===== src/rtl/divisor_palabra_16_pkg.sv =====
// Shared definitions for the 32->16 word splitter: state encodings and default widths.
package divisor_palabra_16_pkg;

   localparam int ANCHO_MEDIA_DEF   = 16;
   localparam int ANCHO_PALABRA_DEF = 2 * ANCHO_MEDIA_DEF;

   // Encoding 2'd3 is unused and falls back to VACIO.
   typedef enum logic [1:0] {
      VACIO   = 2'd0,
      PRIMERA = 2'd1,
      SEGUNDA = 2'd2
   } estado_t;

endpackage


===== src/rtl/divisor_palabra_16.sv =====
// Splits a 2*ANCHO_MEDIA-bit word into two half-word beats on a valid/ready bus.
// Optional feature (macro SALTAR_MEDIA_CERO_EN): a word whose second-sent half is
// all zeros emits only its first beat, marked as the last one.
//
// state   | meaning
// --------+-----------------------------------------------------------
// VACIO   | no word buffered, ready to accept
// PRIMERA | first half on the bus, second half held in r_media_pend
// SEGUNDA | last beat on the bus; may accept the next word on transfer
module divisor_palabra_16
   import divisor_palabra_16_pkg::*;
#(
   parameter int ANCHO_MEDIA  = ANCHO_MEDIA_DEF,
   parameter bit ALTA_PRIMERO = 1'b1
) (
   input  logic                     i_clk,
   input  logic                     i_reset,
   input  logic [2*ANCHO_MEDIA-1:0] i_entrada,
   input  logic                     i_entrada_valida,
   output logic                     o_entrada_lista,
   output logic [ANCHO_MEDIA-1:0]   o_salida,
   output logic                     o_salida_valida,
   input  logic                     i_salida_lista,
   output logic                     o_salida_alta,
   output logic                     o_ultima
);

   estado_t                r_estado;
   logic [ANCHO_MEDIA-1:0] r_media_pend;

   logic [ANCHO_MEDIA-1:0] w_alta_entrada;
   logic [ANCHO_MEDIA-1:0] w_baja_entrada;
   logic [ANCHO_MEDIA-1:0] w_primera_entrada;
   logic [ANCHO_MEDIA-1:0] w_segunda_entrada;
   logic                   w_acepta;
   logic                   w_transfer;
   logic                   w_salta;

   assign w_alta_entrada    = i_entrada[2*ANCHO_MEDIA-1:ANCHO_MEDIA];
   assign w_baja_entrada    = i_entrada[ANCHO_MEDIA-1:0];
   assign w_primera_entrada = ALTA_PRIMERO ? w_alta_entrada : w_baja_entrada;
   assign w_segunda_entrada = ALTA_PRIMERO ? w_baja_entrada : w_alta_entrada;

`ifdef SALTAR_MEDIA_CERO_EN
   assign w_salta = (w_segunda_entrada == '0);
`else
   assign w_salta = 1'b0;
`endif

   // Ready is only raised when the current word is finished (or about to be).
   always_comb begin
      o_entrada_lista = 1'b0;
      if (!i_reset) begin
         case (r_estado)
            VACIO:   o_entrada_lista = 1'b1;
            SEGUNDA: o_entrada_lista = i_salida_lista;
            default: o_entrada_lista = 1'b0;
         endcase
      end
   end

   assign w_acepta   = i_entrada_valida && o_entrada_lista;
   assign w_transfer = o_salida_valida && i_salida_lista;

   // FSM with registered beat outputs; a skipped word goes straight to SEGUNDA
   // carrying its first half, so back-to-back acceptance works unchanged.
   always_ff @(posedge i_clk) begin
      if (i_reset) begin
         r_estado        <= VACIO;
         r_media_pend    <= '0;
         o_salida        <= '0;
         o_salida_valida <= 1'b0;
         o_salida_alta   <= 1'b0;
         o_ultima        <= 1'b0;
      end else begin
         case (r_estado)
            VACIO, SEGUNDA: begin
               if (w_acepta) begin
                  r_estado        <= w_salta ? SEGUNDA : PRIMERA;
                  r_media_pend    <= w_segunda_entrada;
                  o_salida        <= w_primera_entrada;
                  o_salida_valida <= 1'b1;
                  o_salida_alta   <= ALTA_PRIMERO;
                  o_ultima        <= w_salta;
               end else if (r_estado == SEGUNDA && w_transfer) begin
                  r_estado        <= VACIO;
                  o_salida        <= '0;
                  o_salida_valida <= 1'b0;
                  o_salida_alta   <= 1'b0;
                  o_ultima        <= 1'b0;
               end
            end
            PRIMERA: begin
               if (w_transfer) begin
                  r_estado      <= SEGUNDA;
                  o_salida      <= r_media_pend;
                  o_salida_alta <= !ALTA_PRIMERO;
                  o_ultima      <= 1'b1;
               end
            end
            default: begin
               r_estado        <= VACIO;
               r_media_pend    <= '0;
               o_salida        <= '0;
               o_salida_valida <= 1'b0;
               o_salida_alta   <= 1'b0;
               o_ultima        <= 1'b0;
            end
         endcase
      end
   end

endmodule


===== config.mk =====
export PLATFORM = ihp-sg13g2
export DESIGN_NAME = divisor_palabra_16
export DESIGN_NICKNAME = d
export VERILOG_FILES = /design/src/rtl/divisor_palabra_16_pkg.sv /design/src/rtl/divisor_palabra_16.sv
export SDC_FILE = /design/constraint.sdc
export NUM_CORES = 1
export LEC_CHECK = 0
export BUFFER_PORTS_ARGS = -buffer_cell sg13g2_buf_4
export CORE_MARGIN = 24
export CORE_UTILIZATION = 40
export CTS_BUF_LIST = sg13g2_buf_4 sg13g2_buf_8
export DETAILED_ROUTE_END_ITERATION = 8
export PLACE_DENSITY = 0.71
export RECOVER_POWER = 50
export SLEW_MARGIN = 0
export SYNTH_ARGS = -nofsm -noshare
export SYNTH_HDL_FRONTEND = slang
export SYNTH_SLANG_ARGS = --single-unit

===== constraint.sdc =====
create_clock -name i_clk -period 1.02 [get_ports i_clk]
set_input_delay 0.102 -clock i_clk [delete_from_list [all_inputs] [get_ports i_clk]]
set_output_delay 0.102 -clock i_clk [all_outputs]
set_load 0.02 [all_outputs]

===== ihp-sg13g2_excerpts/config.mk =====
# Excerpt of ihp-sg13g2/config.mk
# The design's config.mk overrides what is set with ?=.
export DONT_USE_CELLS += \
sg13g2_lgcp_1 \
sg13g2_sighold \
sg13g2_slgcp_1 \
sg13g2_dfrbp_2
export IO_PLACER_V ?= Metal2
export IO_PLACER_H ?= Metal3
export CORE_MARGIN ?= 17.5
export PLACE_DENSITY ?= 0.65
export MIN_ROUTING_LAYER    ?= Metal2
export MAX_ROUTING_LAYER    ?= Metal5

===== ihp-sg13g2_excerpts/tech.lef =====
# Excerpt of ihp-sg13g2/lef/sg13g2_tech.lef
LAYER Metal2
  TYPE ROUTING ;
  DIRECTION VERTICAL ;
  PITCH 0.48 ;
  WIDTH 0.20 ;
END Metal2
LAYER Metal3
  TYPE ROUTING ;
  DIRECTION HORIZONTAL ;
  PITCH 0.42 ;
  WIDTH 0.20 ;
END Metal3
LAYER Metal4
  TYPE ROUTING ;
  DIRECTION VERTICAL ;
  PITCH 0.48 ;
  WIDTH 0.20 ;
END Metal4
LAYER Metal5
  TYPE ROUTING ;
  DIRECTION HORIZONTAL ;
  PITCH 0.42 ;
  WIDTH 0.20 ;
END Metal5
# Excerpt of ihp-sg13g2/lef/sg13g2_stdcell.lef
SITE CoreSite
  CLASS CORE ;
  SIZE 0.48 BY 3.78 ;
END CoreSite

===== ihp-sg13g2_excerpts/setRC.tcl =====
# Excerpt of ihp-sg13g2/setRC.tcl
# Resistance in kohm and capacitance in pF, per um of wire. Final timing uses extracted values instead.
set_layer_rc -layer Metal2 -resistance 2.53519E-03 -capacitance 1.69121E-04
set_layer_rc -layer Metal3 -resistance 1.54329E-03 -capacitance 1.82832E-04
set_layer_rc -layer Metal4 -resistance 6.31424E-04 -capacitance 1.66454E-04
set_layer_rc -layer Metal5 -resistance 6.84051E-04 -capacitance 8.57431E-05
set_wire_rc -signal -resistance 2.07259E-03 -capacitance 1.73072E-04
set_wire_rc -clock -resistance 2.48603E-03 -capacitance 1.44812E-04

===== ihp-sg13g2_excerpts/cells.lib =====
/* Excerpt of the cell library that the flow read, with its values unchanged. It holds, for a
   selection of cell families, the type with the most total area after synthesis of the first run.
   It also covers part of the worst setup path after synthesis of the first run. Delay tables are
   given for some arcs of that path. Where several tables fit an arc's edges, the slowest sets its
   delay; tables that set no delay on this path are left out. Everything else is left out. */
/* ihp-sg13g2/lib/sg13g2_stdcell_typ_1p20V_25C.lib */
library (sg13g2_stdcell_typ_1p20V_25C) {
  delay_model : table_lookup;
  capacitive_load_unit (1,pf);
  leakage_power_unit : "1pW";
  time_unit : "1ns";
  voltage_unit : "1V";
  nom_temperature : 25;
  nom_voltage : 1.2;
  operating_conditions (sg13g2_stdcell_typ_1p20V_25C) {
    process : 1;
    temperature : 25;
    voltage : 1.2;
  }
  lu_table_template (TIMING_DELAY_7x7ds1) {
    variable_1 : input_net_transition;
    variable_2 : total_output_net_capacitance;
  }
  cell (sg13g2_a21o_1) {
    area : 12.7008;
    pin (X) {
      direction : "output";
      function : "((A1*A2)+B1)";
      timing () {
        related_pin : "B1";
        timing_sense : positive_unate;
        timing_type : combinational;
        when : "(A1 * !A2)";
        cell_fall (TIMING_DELAY_7x7ds1) {
          index_1 ("0.0186, 0.0966, 0.174, 0.3294, 0.6408, 1.263, 2.5074");
          index_2 ("0.001, 0.0234, 0.039, 0.0648, 0.108, 0.18, 0.3");
          values ( \
            "0.0901402, 0.154753, 0.190701, 0.248833, 0.345181, 0.505336, 0.771759", \
            "0.12255, 0.187535, 0.223801, 0.282021, 0.378277, 0.538487, 0.805015", \
            "0.146158, 0.212662, 0.249121, 0.307515, 0.404032, 0.564307, 0.83072", \
            "0.180788, 0.24963, 0.286374, 0.344934, 0.441959, 0.602351, 0.869126", \
            "0.228856, 0.303456, 0.340949, 0.39918, 0.496167, 0.656833, 0.923722", \
            "0.291131, 0.376099, 0.414691, 0.472539, 0.569275, 0.729958, 0.997325", \
            "0.370661, 0.475097, 0.517637, 0.578478, 0.676273, 0.835808, 1.10286" \
          );
        }
      }
    }
    pin (A1) {
      direction : "input";
      capacitance : 0.00271758;
    }
    pin (A2) {
      direction : "input";
      capacitance : 0.00280734;
    }
    pin (B1) {
      direction : "input";
      capacitance : 0.00263163;
    }
  }
  cell (sg13g2_a21oi_1) {
    area : 9.072;
    cell_leakage_power : 114.477;
    pin (Y) {
      direction : "output";
      function : "!((A1*A2)+B1)";
    }
    pin (A1) {
      direction : "input";
      capacitance : 0.00301392;
    }
    pin (A2) {
      direction : "input";
      capacitance : 0.00304949;
    }
    pin (B1) {
      direction : "input";
      capacitance : 0.00287829;
    }
  }
  cell (sg13g2_dfrbpq_1) {
    area : 48.9888;
    cell_leakage_power : 510.516;
    pin (Q) {
      direction : "output";
      function : "IQ";
    }
    pin (CLK) {
      direction : "input";
      capacitance : 0.00276968;
    }
    pin (D) {
      direction : "input";
      capacitance : 0.00141962;
    }
    pin (RESET_B) {
      direction : "input";
      capacitance : 0.00508666;
    }
    ff (IQ,IQN) {
      clear : "RESET_B'";
      clocked_on : "CLK";
      next_state : "D";
    }
  }
  cell (sg13g2_mux2_1) {
    area : 18.144;
    cell_leakage_power : 246.339;
    pin (X) {
      direction : "output";
      function : "(!S*A0)+(S*A1)";
      timing () {
        related_pin : "S";
        timing_sense : negative_unate;
        timing_type : combinational;
        when : "(A0 * !A1)";
        cell_fall (TIMING_DELAY_7x7ds1) {
          index_1 ("0.0186, 0.0966, 0.174, 0.3294, 0.6408, 1.263, 2.5074");
          index_2 ("0.001, 0.0234, 0.039, 0.0648, 0.108, 0.18, 0.3");
          values ( \
            "0.138607, 0.204684, 0.240811, 0.299048, 0.395457, 0.555442, 0.821987", \
            "0.171992, 0.237997, 0.274246, 0.332492, 0.428918, 0.58914, 0.855724", \
            "0.193266, 0.259153, 0.295551, 0.353757, 0.450214, 0.610351, 0.876965", \
            "0.223782, 0.289763, 0.326061, 0.384371, 0.480781, 0.640974, 0.90745", \
            "0.268417, 0.334422, 0.370815, 0.429111, 0.525507, 0.685743, 0.952196", \
            "0.330238, 0.396961, 0.433315, 0.491585, 0.588106, 0.748273, 1.01484", \
            "0.412935, 0.481315, 0.517845, 0.576458, 0.672935, 0.833431, 1.0999" \
          );
        }
      }
    }
    pin (A0) {
      direction : "input";
      capacitance : 0.00278055;
    }
    pin (A1) {
      direction : "input";
      capacitance : 0.00288461;
    }
    pin (S) {
      direction : "input";
      capacitance : 0.00505031;
    }
  }
  cell (sg13g2_nand2_1) {
    area : 7.2576;
    cell_leakage_power : 81.2456;
    pin (Y) {
      direction : "output";
      function : "!(A*B)";
    }
    pin (A) {
      direction : "input";
      capacitance : 0.00288593;
    }
    pin (B) {
      direction : "input";
      capacitance : 0.00297812;
    }
  }
  cell (sg13g2_o21ai_1) {
    area : 9.072;
    cell_leakage_power : 126.64;
    pin (Y) {
      direction : "output";
      function : "!((A1+A2)*B1)";
    }
    pin (A1) {
      direction : "input";
      capacitance : 0.00337155;
    }
    pin (A2) {
      direction : "input";
      capacitance : 0.0033406;
    }
    pin (B1) {
      direction : "input";
      capacitance : 0.00320963;
    }
  }
}

-- Word level (Yosys, flattened, before mapping)
Index checks and enable logic that the tools add are counted.
- bits in registers: 37
- input port bits: 36
- output and inout port bits: 20
- word-level logic and storage cells: 40
- equality and inequality tests: 5
- mux-type cells: 20
- bitwise gates (word level): 1
- reduce and logical (&&, ||, !) cells: 8
- operators by type and width (operator ; number):
    16-bit two-way mux ; 4
    16-bit one-hot mux with 2 select lines ; 2
    1-bit one-hot mux with 2 select lines ; 4
    1-bit two-way mux ; 6
    2-bit two-way mux ; 3
    2-bit AND reduction ; 3
    2-bit != test, second input constant ; 2
    2-bit one-hot mux with 2 select lines ; 1
    1-bit logical AND ; 3
    3-bit != test, second input constant ; 1
    2-bit by 1-bit == test with 1-bit output, second input constant ; 1
    2-bit == test, second input constant ; 1
    2-bit zero test ; 1
    2-bit OR reduction ; 1
    1-bit inverter ; 1

-- Depth between registers and ports, before layout
Gate-level depths: netlist of the first run.
- word-level depth: 6
- depth in mapped cells: 7
- depth with buffers taken out: 4

-- Worst setup path after synthesis of the first run
Ideal clock, no wire load.
- path type: reg-to-reg
- from: register r_estado[1]
- to: register o_salida[8]
- library setup time: 0.122 ns
- arrival: 0.937 ns
- data required time: 0.898 ns
- setup slack: -0.039 ns
- cell stages (with the launch flop): 6
- path buffers: 2
- period minus slack after synthesis: 1.059 ns
- path through: dfrbpq_1 -> a21o_1 -> a221oi_1 -> buf_4 -> buf_16 -> mux2_1
- word-level cells in the longest chain between the ends: 6
- elaborated cells on any way between the ends: 13
- RTL lines (item ; line ; text):
    from (decl) ; divisor_palabra_16.sv:28 ; estado_t r_estado;
    from (signal assigned) ; divisor_palabra_16.sv:79 ; r_estado <= w_salta ? SEGUNDA : PRIMERA;
    2-bit == test or 2-bit zero test (tied branches) ; divisor_palabra_16.sv:54, divisor_palabra_16.sv:76, divisor_palabra_16.sv:85 ;
    1-bit one-hot mux with 2 select lines ; divisor_palabra_16.sv:54 ; case (r_estado)
    1-bit two-way mux ; divisor_palabra_16.sv:53 ; if (!i_reset) begin
    1-bit logical AND ; divisor_palabra_16.sv:62 ; assign w_acepta = i_entrada_valida && o_entrada_lista;
    16-bit two-way mux or 3-bit != test (tied branches) ; -- ;
    16-bit one-hot mux with 2 select lines or 2-bit AND reduction (tied branches) ; -- ;
    to (signal assigned) ; divisor_palabra_16.sv:81 ; o_salida <= w_primera_entrada;
    to (signal assigned) ; divisor_palabra_16.sv:96 ; o_salida <= r_media_pend;
    to (decl) ; divisor_palabra_16.sv:21 ; output logic [ANCHO_MEDIA-1:0] o_salida,
Parallel ways exist; a longest one is shown, timed or not.
A chain may end at the register's enable or synchronous reset.

-- Worst setup path after layout of the first run
- from: register r_estado[1]
- to: register o_salida[11]
Same word-level chain as after synthesis.

-- Cells and area after synthesis of the first run, for the excerpt's cell types
- instances and area (cell type ; number ; area (sq um)):
    dfrbpq_1 ; 35 ; 1714.6
    nand2_1 ; 34 ; 246.8
    a21oi_1 ; 20 ; 181.4
    mux2_1 ; 10 ; 181.4
    o21ai_1 ; 20 ; 181.4
    a21o_1 ; 1 ; 12.7
    types not in the excerpt (20) ; 89 ; 979.8
    all cells ; 209 ; 3498.2

-- Slew, load and delay along the worst setup path after synthesis of the first run
Ideal clock, no wire load.
- path type: reg-to-reg
- launch clock arrival: 0.0000 ns
- arcs (cell type ; arc ; edges ; input transition (ns) ; fanout ; load capacitance (pF) ; arc delay (ns)):
    dfrbpq_1 ; CLK->Q ; rise->fall ; 0.0000 ; 9 ; 0.0456 ; 0.2493
    a21o_1 ; B1->X ; fall->fall ; 0.1447 ; 1 ; 0.0030 ; 0.1430
    a221oi_1 ; A2->Y ; fall->rise ; 0.0299 ; 1 ; 0.0039 ; 0.1485
    buf_4 ; A->X ; rise->rise ; 0.1258 ; 7 ; 0.0479 ; 0.1630
    buf_16 ; A->X ; rise->rise ; 0.0667 ; 10 ; 0.0510 ; 0.0892
    mux2_1 ; S->X ; rise->fall ; 0.0287 ; 1 ; 0.0014 ; 0.1442
- arrival: 0.9372 ns
- data required time: 0.8982 ns
- setup slack: -0.0390 ns

==> run summary, run 1 <==
• built — clock tree from TritonCTS
• 0 — final-report hold violation count
• 0 — initial antenna violation count
• 1,744 — vias in the first global route
• 49.0% — share of synthesized area occupied by flip-flops and latches
• 0.23 ns — source-to-sink clock delay at the later pin of the worst-skew pair
• 1.13 ns — required time at the worst-slack endpoint
• 41.4% — Starting Density
• 9 — clock buffers created by TritonCTS
• 16.7 µm² — Avg Inst Size Synth
• 0 — total setup violations reported at the end of the flow
• 97.3% — post-route clock period utilization
• 3500 µm² — post-synthesis instance area
• 8.74 mV — IR drop worst, VDD
• 35 — sink count of the clock tree
• 21.9 µm — Routed wire per std cell
• 25.2% — share of post-route cells with drive strength above 1
• 0.499 — placer's final routability congestion estimate
• 7130 µm — detailed-route wire length
• a21o_1 -> a221oi_1 -> buf_2 -> buf_8 -> mux2_2 — cells traversed along the worst timing path
• 1010 MHz — Fmax achieved
• 0.0278 ns — worst slack after detailed placement
• 0 — DRC violation count after routing
• 56 — I/O pin cnt
• 0.257 µW — leakage component of the power
• input port to flip-flop — path type of the worst min-delay path
• 0 — post-detailed-route count of antenna-violating nets
• 142 µm — die extent in x
• 4.97 — Avg Vias per Cell
• dfrbpq_1 — most instantiated flip-flop cell in the synthesis netlist
• 2 — Max Root-Sink Buffers
• 3 — Hold Path Depth
• 142 µm — die span in y
• 0.0291 ns — Hold WS
• 20,000 µm² — Die Outline Area
• 0 — overflow left after global routing
• 4 — length of the first detailed-routing pass in iterations
• flip-flop — crit end category
• 9 — maximum number of pins on one net before global-route repair
• 0.0280 ns — post-route setup slack
• dfrbpq_1 49%, nand2_1 7.1%, a21oi_1 5.2%, mux2_1 5.2%, o21ai_1 5.2% — cell types with the largest area share after synthesis
• 8450 µm² — floorplan core area
• 1.10 ns — endpoint arrival time on the critical path
• 10,700 µm — first-pass GRT wire length
• buf_4 — Clock Tree Root
• 5 — logic depth of the worst register-to-register path
• 24 — number of placement rows
• 49.0% — fraction of post-synthesis cell area in the top cell type by area
• 0.00562 ns — worst clock skew
• 5.02% — overall fraction of global-route tracks in use
• dfrbpq_1 — count leader, synth
• 33.8% — signed area change from the synthesized netlist to the final layout
• 55 — number of I/O port buffers
• 7 — maximum fanout count along the critical path
• 0 — diodes inserted
• flip-flop to flip-flop — WS Path Type
• 0 — # Max-Cap Violations
• dfrbpq_1 — largest area contributor in the synthesized netlist
• 55.4% — end-of-flow core utilization
• 0.155 ns — slew at the pin with the worst max-slew slack
• flip-flop — sort of element at the start of the critical path
• completed — status
• 35 — register bit count reported by yosys
• 3 — CTS H-tree depth
• dfrbpq_2 — slowest CP cell
• 0 ns — accumulated negative setup slack
• 209 — number of cells produced by synthesis
• 647 nW/µm² — power per cell area
• 5850 µm — Detail Placement HPWL
• 0.04 ns — clock edge transition at the registers on the reported setup and hold paths
• 35 x dfrbpq_1, 34 x nand2_1, 20 x a21oi_1, 20 x o21ai_1, 19 x inv_1 — commonest cells in the synthesized netlist
• 26 — Synth cell types
• 0.21 ns — CP peak stage delay
• 1,619 — Via Count
• 3030 µW — Final Total Pwr
• 1 — total of warnings raised by yosys
• 0.992 ns — final worst path period need
• 100 — number of DRC markers after the initial detailed-route iteration
• 0 — count of inserted tapcells
• 359 — Post-layout nets
• 0 — number of max-fanout violations in the final report
• 0 — Slew Limit Fails
• 93.8% — worst max-slew margin expressed relative to the limit
## layout by cell type, fill, tap and decap left out
cell type  Yosys  final
inv_2          1      3
nor2_1         1      1
mux2_2         6      6
mux2_1        10     10
dfrbpq_2       0      3
nor3_1         1      1
nand3_1        2      2
buf_1          3     29
tiehi          1     35
o21ai_1       20     20
a221oi_1       2      2
inv_1         19     22
and3_1         2      2
nand2b_2       1      1
a21o_1         1      1
a21oi_2        1      2
nor2b_1       17     16
nor2b_2        1      2
buf_2          4      8
a21oi_1       20     19
buf_8          5      5
buf_4          3     52
nand4_1       16     16
nand2b_1       2      2
nand2_1       34     34
dfrbpq_1      35     32
## final cells by class
cell class	instances	area (µm²)
fill	497	3770
sequential	35	1720
multi-input combinational	137	1410
timing repair buffer	85	1030
tie	35	254
clock buffer	9	131
inverter	20	114
clock inverter	5	27.2
## per-layer routing
metal	wire length (µm)	GRT usage, %	vias up
Metal5	7	0	-
Metal4	95	0	2
Metal3	3060	7.96	25
Metal2	3970	12.7	668
Metal1	-	-	924
## worst paths after layout
kind                            slack (ns)       startpoint               to
worst max register to register        0.03      r_estado[1]     o_salida[11]
worst max-delay path                  0.03      r_estado[1]     o_salida[11]
worst min-delay path                  0.03     i_entrada[7]  r_media_pend[7]
worst min register to register        0.30  r_media_pend[5]  r_media_pend[5]
## critical path, delay by kind of cell (launching register included)
kind,cells,cell delay (ns)
AO/OA/AOI/OAI,2,0.26
buffers and inverters,2,0.24
multiplexers,1,0.17
flip-flops,1,0.21
## cells by family (layout without fill, tap and decap cells)
family          count (synthesis)  count (layout)  share of synthesized area (%)
other cells                     1              35                          0.207
flops                          35              35                           49.0
simple gates                   77              77                           19.5
mux                            16              16                           8.61
buf+inv                        36             119                           10.7
compound gates                 44              44                           12.0
## stage by stage
step	area, µm²	cells
floorplan	3750	243
global placement	4570	310
detailed placement	4570	310
CTS	4730	324
global route	4680	326
finish	4680	326
## report_power, final
group	switching (µW)	internal, µW
clock	327	337
sequential	24.5	1940
combinational	186	217
## repair_timing
| action | 4_1_cts | 5_1_grt |
|---|---|---|
| gates resized for setup | 0 | 8 |
| setup endpoints to repair | 0 | 29 |
| hold buffers | 0 | 0 |
| setup buffers | 0 | 2 |
## flip-flops by register name (all words and copies together) (netlist names)
name	flops
o_salida	16
o_salida_alta	1
o_salida_valida	1
r_estado	1
r_media_pend	16
(Power assumes the default switching activity.)
==> run 2, diff against run 1 <==
--- a/config.mk
+++ b/config.mk
@@ -6,11 +6,13 @@
 export NUM_CORES = 1
 export LEC_CHECK = 0
 export BUFFER_PORTS_ARGS = -buffer_cell sg13g2_buf_4
+export CELL_PAD_IN_SITES_DETAIL_PLACEMENT = 0
+export CELL_PAD_IN_SITES_GLOBAL_PLACEMENT = 1
 export CORE_MARGIN = 24
-export CORE_UTILIZATION = 40
+export CORE_UTILIZATION = 39
 export CTS_BUF_LIST = sg13g2_buf_4 sg13g2_buf_8
 export DETAILED_ROUTE_END_ITERATION = 8
-export PLACE_DENSITY = 0.71
+export PLACE_DENSITY = 0.85
 export RECOVER_POWER = 50
 export SLEW_MARGIN = 0
 export SYNTH_ARGS = -nofsm -noshare
==> run 2 against run 1 <==
The run now ends with setup timing unresolved. Sequential power about the same. Final cell count increased by 5.2%. Clock skew decreased by 0.0017 ns. Register-to-register slack got worse by 0.06 ns. Power increased by 0.29%. Die area increased by 1.7%. Global-route usage about the same. Non-clock buffer count increased by 17. Combinational power increased by 3%. Hold slack improved by 0.0073 ns. Utilization increased by 0.53 points. Highest routed layer is now Metal4. Sequential cell count unchanged.
==> run summary, run 2 (synthesis gave the netlist of run 1 again) <==
• buf_4 — Clock Tree Root
• 1.05 ns — final worst path period need, +0.0621 ns
• 0 — DRC violation count after routing, unchanged
• finished, violations left — status
• 23.9% — share of post-route cells with drive strength above 1, -1.2 points
• 1,743 — Via Count, +7.7%
• 9 — maximum number of pins on one net before global-route repair, unchanged
• 0.22 ns — source-to-sink clock delay at the later pin of the worst-skew pair, about the same
• 0 — Slew Limit Fails, unchanged
• 343 — post-route insts no fill, +5.2%
• 0 — overflow left after global routing, unchanged
• true — setup repair after global routing missed its margin
• 0.163 ns — slew at the pin with the worst max-slew slack, +0.00802 ns
• 949 MHz — Fmax achieved, -5.9%
• 7 — logic depth of the worst register-to-register path, +2
• 133 µm — sum of Metal4 wire segment lengths after detailed routing, +40%
• buf_4 — leading cell type in the layout, fill and taps excluded
• 5920 µm — Detail Placement HPWL, +1.2%
• 0 — final-report hold violation count, unchanged
• 21.8% — fraction of power consumed by the clock network, about the same
• 17.8% — switching part of the total power, +0.051 points
• 376 — Post-layout nets, +4.7%
• 3 — Hold Path Depth, unchanged
• r_media_pend[12] — WHS Endpoint
• 5.05% — overall fraction of global-route tracks in use, +0.029 points
• flip-flop — crit end category
• 4 — maximum fanout count along the critical path, -3
• 35 — sink count of the clock tree, unchanged
• flip-flop — sort of element at the start of the critical path
• 0 — post-detailed-route count of antenna-violating nets, unchanged
• 24 — number of placement rows, unchanged
• i_entrada[12] — Hold Path Origin
• 4 — length of the first detailed-routing pass in iterations, unchanged
• o_salida[1] — worst reg2reg path endpoint
• 5.08 — Avg Vias per Cell, +2.3%
• 13.7% — Gate power share, +0.4 points
• 143 µm — die span in y, +0.84%
• 143 µm — die extent in x, +0.84%
• 316 — placed cell count, +1.9%
• -0.0341 ns — post-route setup slack, -0.0621 ns
• 37.2% — signed area change from the synthesized netlist to the final layout
• 20,400 µm² — Die Outline Area, +1.7%
• 55 — number of I/O port buffers, unchanged
• 1.12 ns — required time at the worst-slack endpoint, about the same
• 7400 µm — detailed-route wire length, +3.8%
• 103% — post-route clock period utilization, +6.1 points
• 0 — number of max-fanout violations in the final report, unchanged
• 540 µW — switching component of the power, +0.58%
• 11,100 µm — first-pass GRT wire length, +3.7%
• 71 — number of DRC markers after the initial detailed-route iteration, -29%
• flip-flop to flip-flop — WS Path Type
• setup timing — violations in the final reports
• 2500 µW — cell internal power dissipation, +0.22%
• 9 — clock buffers created by TritonCTS, unchanged
• 40.8% — Starting Density, -0.63 points
• 0 — # Max-Cap Violations, unchanged
• -0.03 ns — Worst R2R Setup Slack, -0.06 ns
• 0.00389 ns — worst clock skew, -0.00173 ns
• 2 — Max Root-Sink Buffers, unchanged
• input port to flip-flop — path type of the worst min-delay path
• o_salida: 16 flops, r_media_pend: 16 flops — registers with the highest flip-flop counts
• 51 x buf_4, 44 x buf_1, 35 x tiehi — commonest cells after routing, fill and taps aside
• 8580 µm² — floorplan core area, +1.5%
• 64.5% — part of the total power dissipated in sequential elements, -0.3 points
• 0.485 — placer's final routability congestion estimate, -2.9%
• 3370 µm — Metal3 wire length, +10%
• built — clock tree from TritonCTS
• 0.04 ns — clock edge transition at the registers on the reported setup and hold paths, about the same
• r_estado[1] — Crit Reg-Reg Startpoint
• 56 — I/O pin cnt, unchanged
• 633 nW/µm² — power per cell area, -2.2%
• 15 — total setup violations reported at the end of the flow, +15
• 0 — diodes inserted, unchanged
• 16.8 mV — IR drop worst, VDD, +92%
• 1,844 — vias in the first global route, +5.7%
• 1.16 ns — endpoint arrival time on the critical path, +0.06 ns
• 3 — CTS H-tree depth, unchanged
• 21.6 µm — Routed wire per std cell, -1.4%
• 93.5% — worst max-slew margin expressed relative to the limit, -0.32 points
• 3040 µW — Final Total Pwr, +0.29%
• 3900 µm — Metal2 layer wirelength in the final routing, -1.9%
• 0.259 µW — leakage component of the power, +0.53%
• 0 — count of inserted tapcells, unchanged
• 0 — initial antenna violation count, unchanged
• 0 — Post-CTS Hold Fix Bufs, unchanged
## run 2: changes by cell type in the layout (fill, tap and decap cells not counted)
cell | previous run | this run
buf_1 | 29 | 44
buf_2 | 8 | 11
buf_4 | 52 | 51
dfrbpq_1 | 32 | 33
dfrbpq_2 | 3 | 2
inv_1 | 22 | 23
inv_2 | 3 | 2
## run 2: worst max-delay path by stage
stage	startpoint	to	slack [ns]	cells after the start
after detailed placement	i_reset	o_salida[4]	0.009	7
after floorplan	o_salida_valida	o_salida[8]	0.0003	5
final	r_estado[1]	o_salida[1]	-0.03	7
after CTS	r_estado[1]	o_entrada_lista	0.004	5
after global routing	r_estado[1]	o_salida[1]	-0.06	7
after global placement	i_reset	o_salida[7]	0.02	7
## run 2: layer usage
layer	vias up	global-route usage [%]	part of all wire, %
Metal4	0	0	1.8
Metal5	-	0	0
Metal1	960	-	-
Metal2	750	11.7	53
Metal3	33	8.77	46
## run 2: through the flow
stage / hold WS [ns] / area [µm²] / setup WS, ns / setup TNS, ns / utilization (%)
final: 0.0364 / 4800 / -0.0341 / -0.306 / 55.9
after global routing: 0.0212 / 4800 / -0.0566 / -0.865 / 55.9
after CTS: 0.0259 / 4780 / 0.00355 / 0 / 55.7
after detailed placement: 0.265 / 4600 / 0.00855 / 0 / 53.6
after global placement: 0.261 / 4600 / 0.0195 / 0 / 53.6
after floorplan: 0.198 / 3750 / 0.000306 / 0 / -
## run 2: worst max-delay path, cell delays in order (launching register included)
cell and delay, ns:
dfrbpq_2 0.20, buf_1 0.09, buf_1 0.09, nor3_1 0.04
a221oi_1 0.12, buf_2 0.14, buf_1 0.09, mux2_1 0.16
## run 2: final cells by class
cell class / count / area, µm²
Tie cell: 35 / 254
Multi-Input combinational cell: 137 / 1410
Timing Repair Buffer: 102 / 1150
Sequential cell: 35 / 1720
Clock inverter: 5 / 27.2
Fill cell: 510 / 3780
Inverter: 20 / 112
Clock buffer: 9 / 131
## run 2: what timing repair did
action | 4_1_cts | 5_1_grt
hold endpoints to repair | 0 | 0
setup endpoints to repair | 1 | 31
pin swaps | 0 | 1
resized for setup | 4 | 3
setup buffers | 0 | 13
## run 2: power by group through the flow
| stage | clock network [µW] | registers [µW] | logic (µW) |
|---|---|---|---|
| global route | 748 | 1970 | 457 |
| CTS | 674 | 1960 | 406 |
| floorplan | 0 | 1990 | 234 |
| global placement | 0 | 1990 | 398 |
| finish | 661 | 1960 | 417 |
| detailed placement | 0 | 1980 | 401 |
==> run 3, diff against run 2 <==
--- a/config.mk
+++ b/config.mk
@@ -14,6 +14,7 @@
 export DETAILED_ROUTE_END_ITERATION = 8
 export PLACE_DENSITY = 0.85
 export RECOVER_POWER = 50
+export SKIP_CTS_REPAIR_TIMING = 1
 export SLEW_MARGIN = 0
 export SYNTH_ARGS = -nofsm -noshare
 export SYNTH_HDL_FRONTEND = slang
==> run 3 against run 2 <==
The run still ends with setup timing unresolved. Clock power about the same. Design area decreased by 0.57%. Critical path type unchanged. Largest cell class unchanged. Sequential power about the same. Sequential cell count unchanged. Sequential share of layout area increased by 0.20 points.
==> run summary, run 3 (synthesis gave the netlist of run 1 again) <==
• 7360 µm — detailed-route wire length, -0.53%
• -0.0687 ns — accumulated negative setup slack, +0.238 ns
• buffers and inverters — kind of cell adding the most delay to the critical path
• 93.4% — worst max-slew margin expressed relative to the limit, about the same
• 3 — maximum fanout count along the critical path, -1
• 0 — final-report hold violation count, unchanged
• 64.6% — part of the total power dissipated in sequential elements, about the same
• finished, violations left — status
• 20,400 µm² — Die Outline Area, unchanged
• true — setup repair after global routing missed its margin
• 0 — diodes inserted, unchanged
• 2500 µW — cell internal power dissipation, about the same
• 3 — CTS H-tree depth, unchanged
• 5.01 — Avg Vias per Cell, -1.4%
• i_entrada[9] — Hold Path Origin
• 0.485 — placer's final routability congestion estimate, unchanged
• 6 — logic depth of the worst register-to-register path, -1
• 0 — overflow left after global routing, unchanged
• 55.6% — end-of-flow core utilization, -0.32 points
• 6 — logic depth of the worst path, buffers included, -1
• setup timing — violations in the final reports
• 3900 µm — Metal2 layer wirelength in the final routing, about the same
• 15.7 mV — IR drop worst, VDD, -6.6%
• 8580 µm² — floorplan core area, unchanged
• 36.4% — signed area change from the synthesized netlist to the final layout
• 24 — number of placement rows, unchanged
• 373 — Post-layout nets, -0.80%
• 143 µm — die extent in x, unchanged
• 9 — total setup violations reported at the end of the flow, -6
• built — clock tree from TritonCTS
• 24.1% — share of post-route cells with drive strength above 1, +0.21 points
• 5.03% — overall fraction of global-route tracks in use, -0.020 points
• 1720 µm² — register cell area after layout, unchanged
• 3040 µW — Final Total Pwr, -0.11%
• buf_4 — Clock Tree Root
• 1.14 ns — endpoint arrival time on the critical path, -0.02 ns
• 3350 µm — Metal3 wire length, -0.59%
• input port to flip-flop — path type of the worst min-delay path
• 56 — I/O pin cnt, unchanged
• 0.260 µW — leakage component of the power, +0.55%
• 1410 µm² — area occupied by multi-input gates, unchanged
• 0.165 ns — slew at the pin with the worst max-slew slack, +0.00231 ns
• 1.04 ns — final worst path period need, -0.0170 ns
• 0 — initial antenna violation count, unchanged
• 55 — number of I/O port buffers, unchanged
• 0.19 ns — CP peak stage delay, about the same
• 21.7 µm — Routed wire per std cell, +0.35%
• -0.02 ns — Worst R2R Setup Slack, +0.02 ns
• -0.0171 ns — post-route setup slack, +0.0170 ns
• flip-flop — crit end category
• 9 — maximum number of pins on one net before global-route repair, unchanged
• 964 MHz — Fmax achieved, +1.6%
• buf_2 -> buf_2 -> a221oi_1 -> buf_2 -> buf_1 -> mux2_1 — cells traversed along the worst timing path
• o_salida: 16 flops, r_media_pend: 16 flops — registers with the highest flip-flop counts
• r_estado[1] — Crit Reg-Reg Startpoint
• 2 — Max Root-Sink Buffers, unchanged
• flip-flop — sort of element at the start of the critical path
• 112 µm — sum of Metal4 wire segment lengths after detailed routing, -16%
• 50 x buf_4, 41 x buf_1, 35 x tiehi — commonest cells after routing, fill and taps aside
• 4600 µm² — area after detailed placement, unchanged
• 1.12 ns — required time at the worst-slack endpoint, about the same
• 1,841 — vias in the first global route, -0.16%
• 0 — Slew Limit Fails, unchanged
• 3 — Hold Path Depth, unchanged
• 0.04 ns — clock edge transition at the registers on the reported setup and hold paths, about the same
• 13.7% — Gate power share, about the same
• 0 — count of inserted tapcells, unchanged
• 4 — number of buffers and inverters on the critical path, unchanged
• 0 — DRC violation count after routing, unchanged
• 83 — number of DRC markers after the initial detailed-route iteration, +17%
• 17.7% — switching part of the total power, -0.11 points
• 0 — post-detailed-route count of antenna-violating nets, unchanged
• 102% — post-route clock period utilization, -1.7 points
• 0.22 ns — source-to-sink clock delay at the later pin of the worst-skew pair, about the same
• 636 nW/µm² — power per cell area, +0.45%
• dfrbpq_2 — slowest CP cell
• flip-flop to flip-flop — WS Path Type
• 40.8% — Starting Density, unchanged
• 0 — number of max-fanout violations in the final report, unchanged
• 11,000 µm — first-pass GRT wire length, -0.45%
• 0 — # Max-Cap Violations, unchanged
• r_media_pend[9] — WHS Endpoint
• 509 — fill cell count, -0.20%
• buf_2 — Most common cell on crit path
• buf_4 — leading cell type in the layout, fill and taps excluded
• 5920 µm — Detail Placement HPWL, unchanged
• 21.7% — fraction of power consumed by the clock network, about the same
• 1,703 — Via Count, -2.3%
• 4 — length of the first detailed-routing pass in iterations, unchanged
• o_salida[1] — worst reg2reg path endpoint
• 4770 µm² — final std cell area, no fill, -0.57%
• 143 µm — die span in y, unchanged
• 536 µW — switching component of the power, -0.76%
• 0.00855 ns — worst slack after detailed placement, unchanged
• 9 — clock buffers created by TritonCTS, unchanged
• 0.00392 ns — worst clock skew, +0.0000380 ns
• 35 — sink count of the clock tree, unchanged
## run 3: cell count changes in the layout (fill, tap and decap cells not counted)
| cell | change |
|---|---|
| buf_4 | -1 |
| buf_1 | -3 |
| buf_2 | +1 |
## run 3: power groups by stage
stage / clock network (µW) / registers (µW) / logic, µW
2_1_floorplan: 0 / 1990 / 234
3_3_place_gp: 0 / 1990 / 398
3_5_place_dp: 0 / 1980 / 401
4_1_cts: 674 / 1960 / 404
5_1_grt: 748 / 1970 / 457
6_report: 658 / 1960 / 416
## run 3: layout make-up
| class | count | area share, % |
|---|---|---|
| clock buffers | 9 | 2.74 |
| tie cells | 35 | 5.32 |
| repair buffers | 99 | 23.5 |
| clock inverters | 5 | 0.570 |
| inverters | 20 | 2.36 |
| flip-flops and latches | 35 | 36.0 |
| multi-input cells | 137 | 29.5 |
## run 3: how the worst max path moves through the flow
stage,endpoint,startpoint
floorplan,o_salida[8],o_salida_valida
global placement,o_salida[7],i_reset
detailed placement,o_salida[4],i_reset
CTS,o_entrada_lista,r_estado[1]
global route,o_salida[1],r_estado[1]
finish,o_salida[1],r_estado[1]
## run 3: worst min-delay path, cell delays in order
cell     delay [ns]
buf_4          0.06
nand2_1        0.03
o21ai_1        0.04
## run 3: through the flow
step                hold WS, ns  cells
detailed placement        0.265    316
CTS                      0.0259    330
global placement          0.261    316
finish                   0.0323    340
global route             0.0212    340
floorplan                 0.198    243
## run 3: metal layers
| layer | part of all wire [%] | global-route usage, % | vias to the layer above |
|---|---|---|---|
| Metal5 | 0 | 0 | - |
| Metal4 | 1.5 | 0 | 0 |
| Metal3 | 46 | 8.75 | 20 |
| Metal2 | 53 | 11.7 | 730 |
| Metal1 | - | - | 953 |
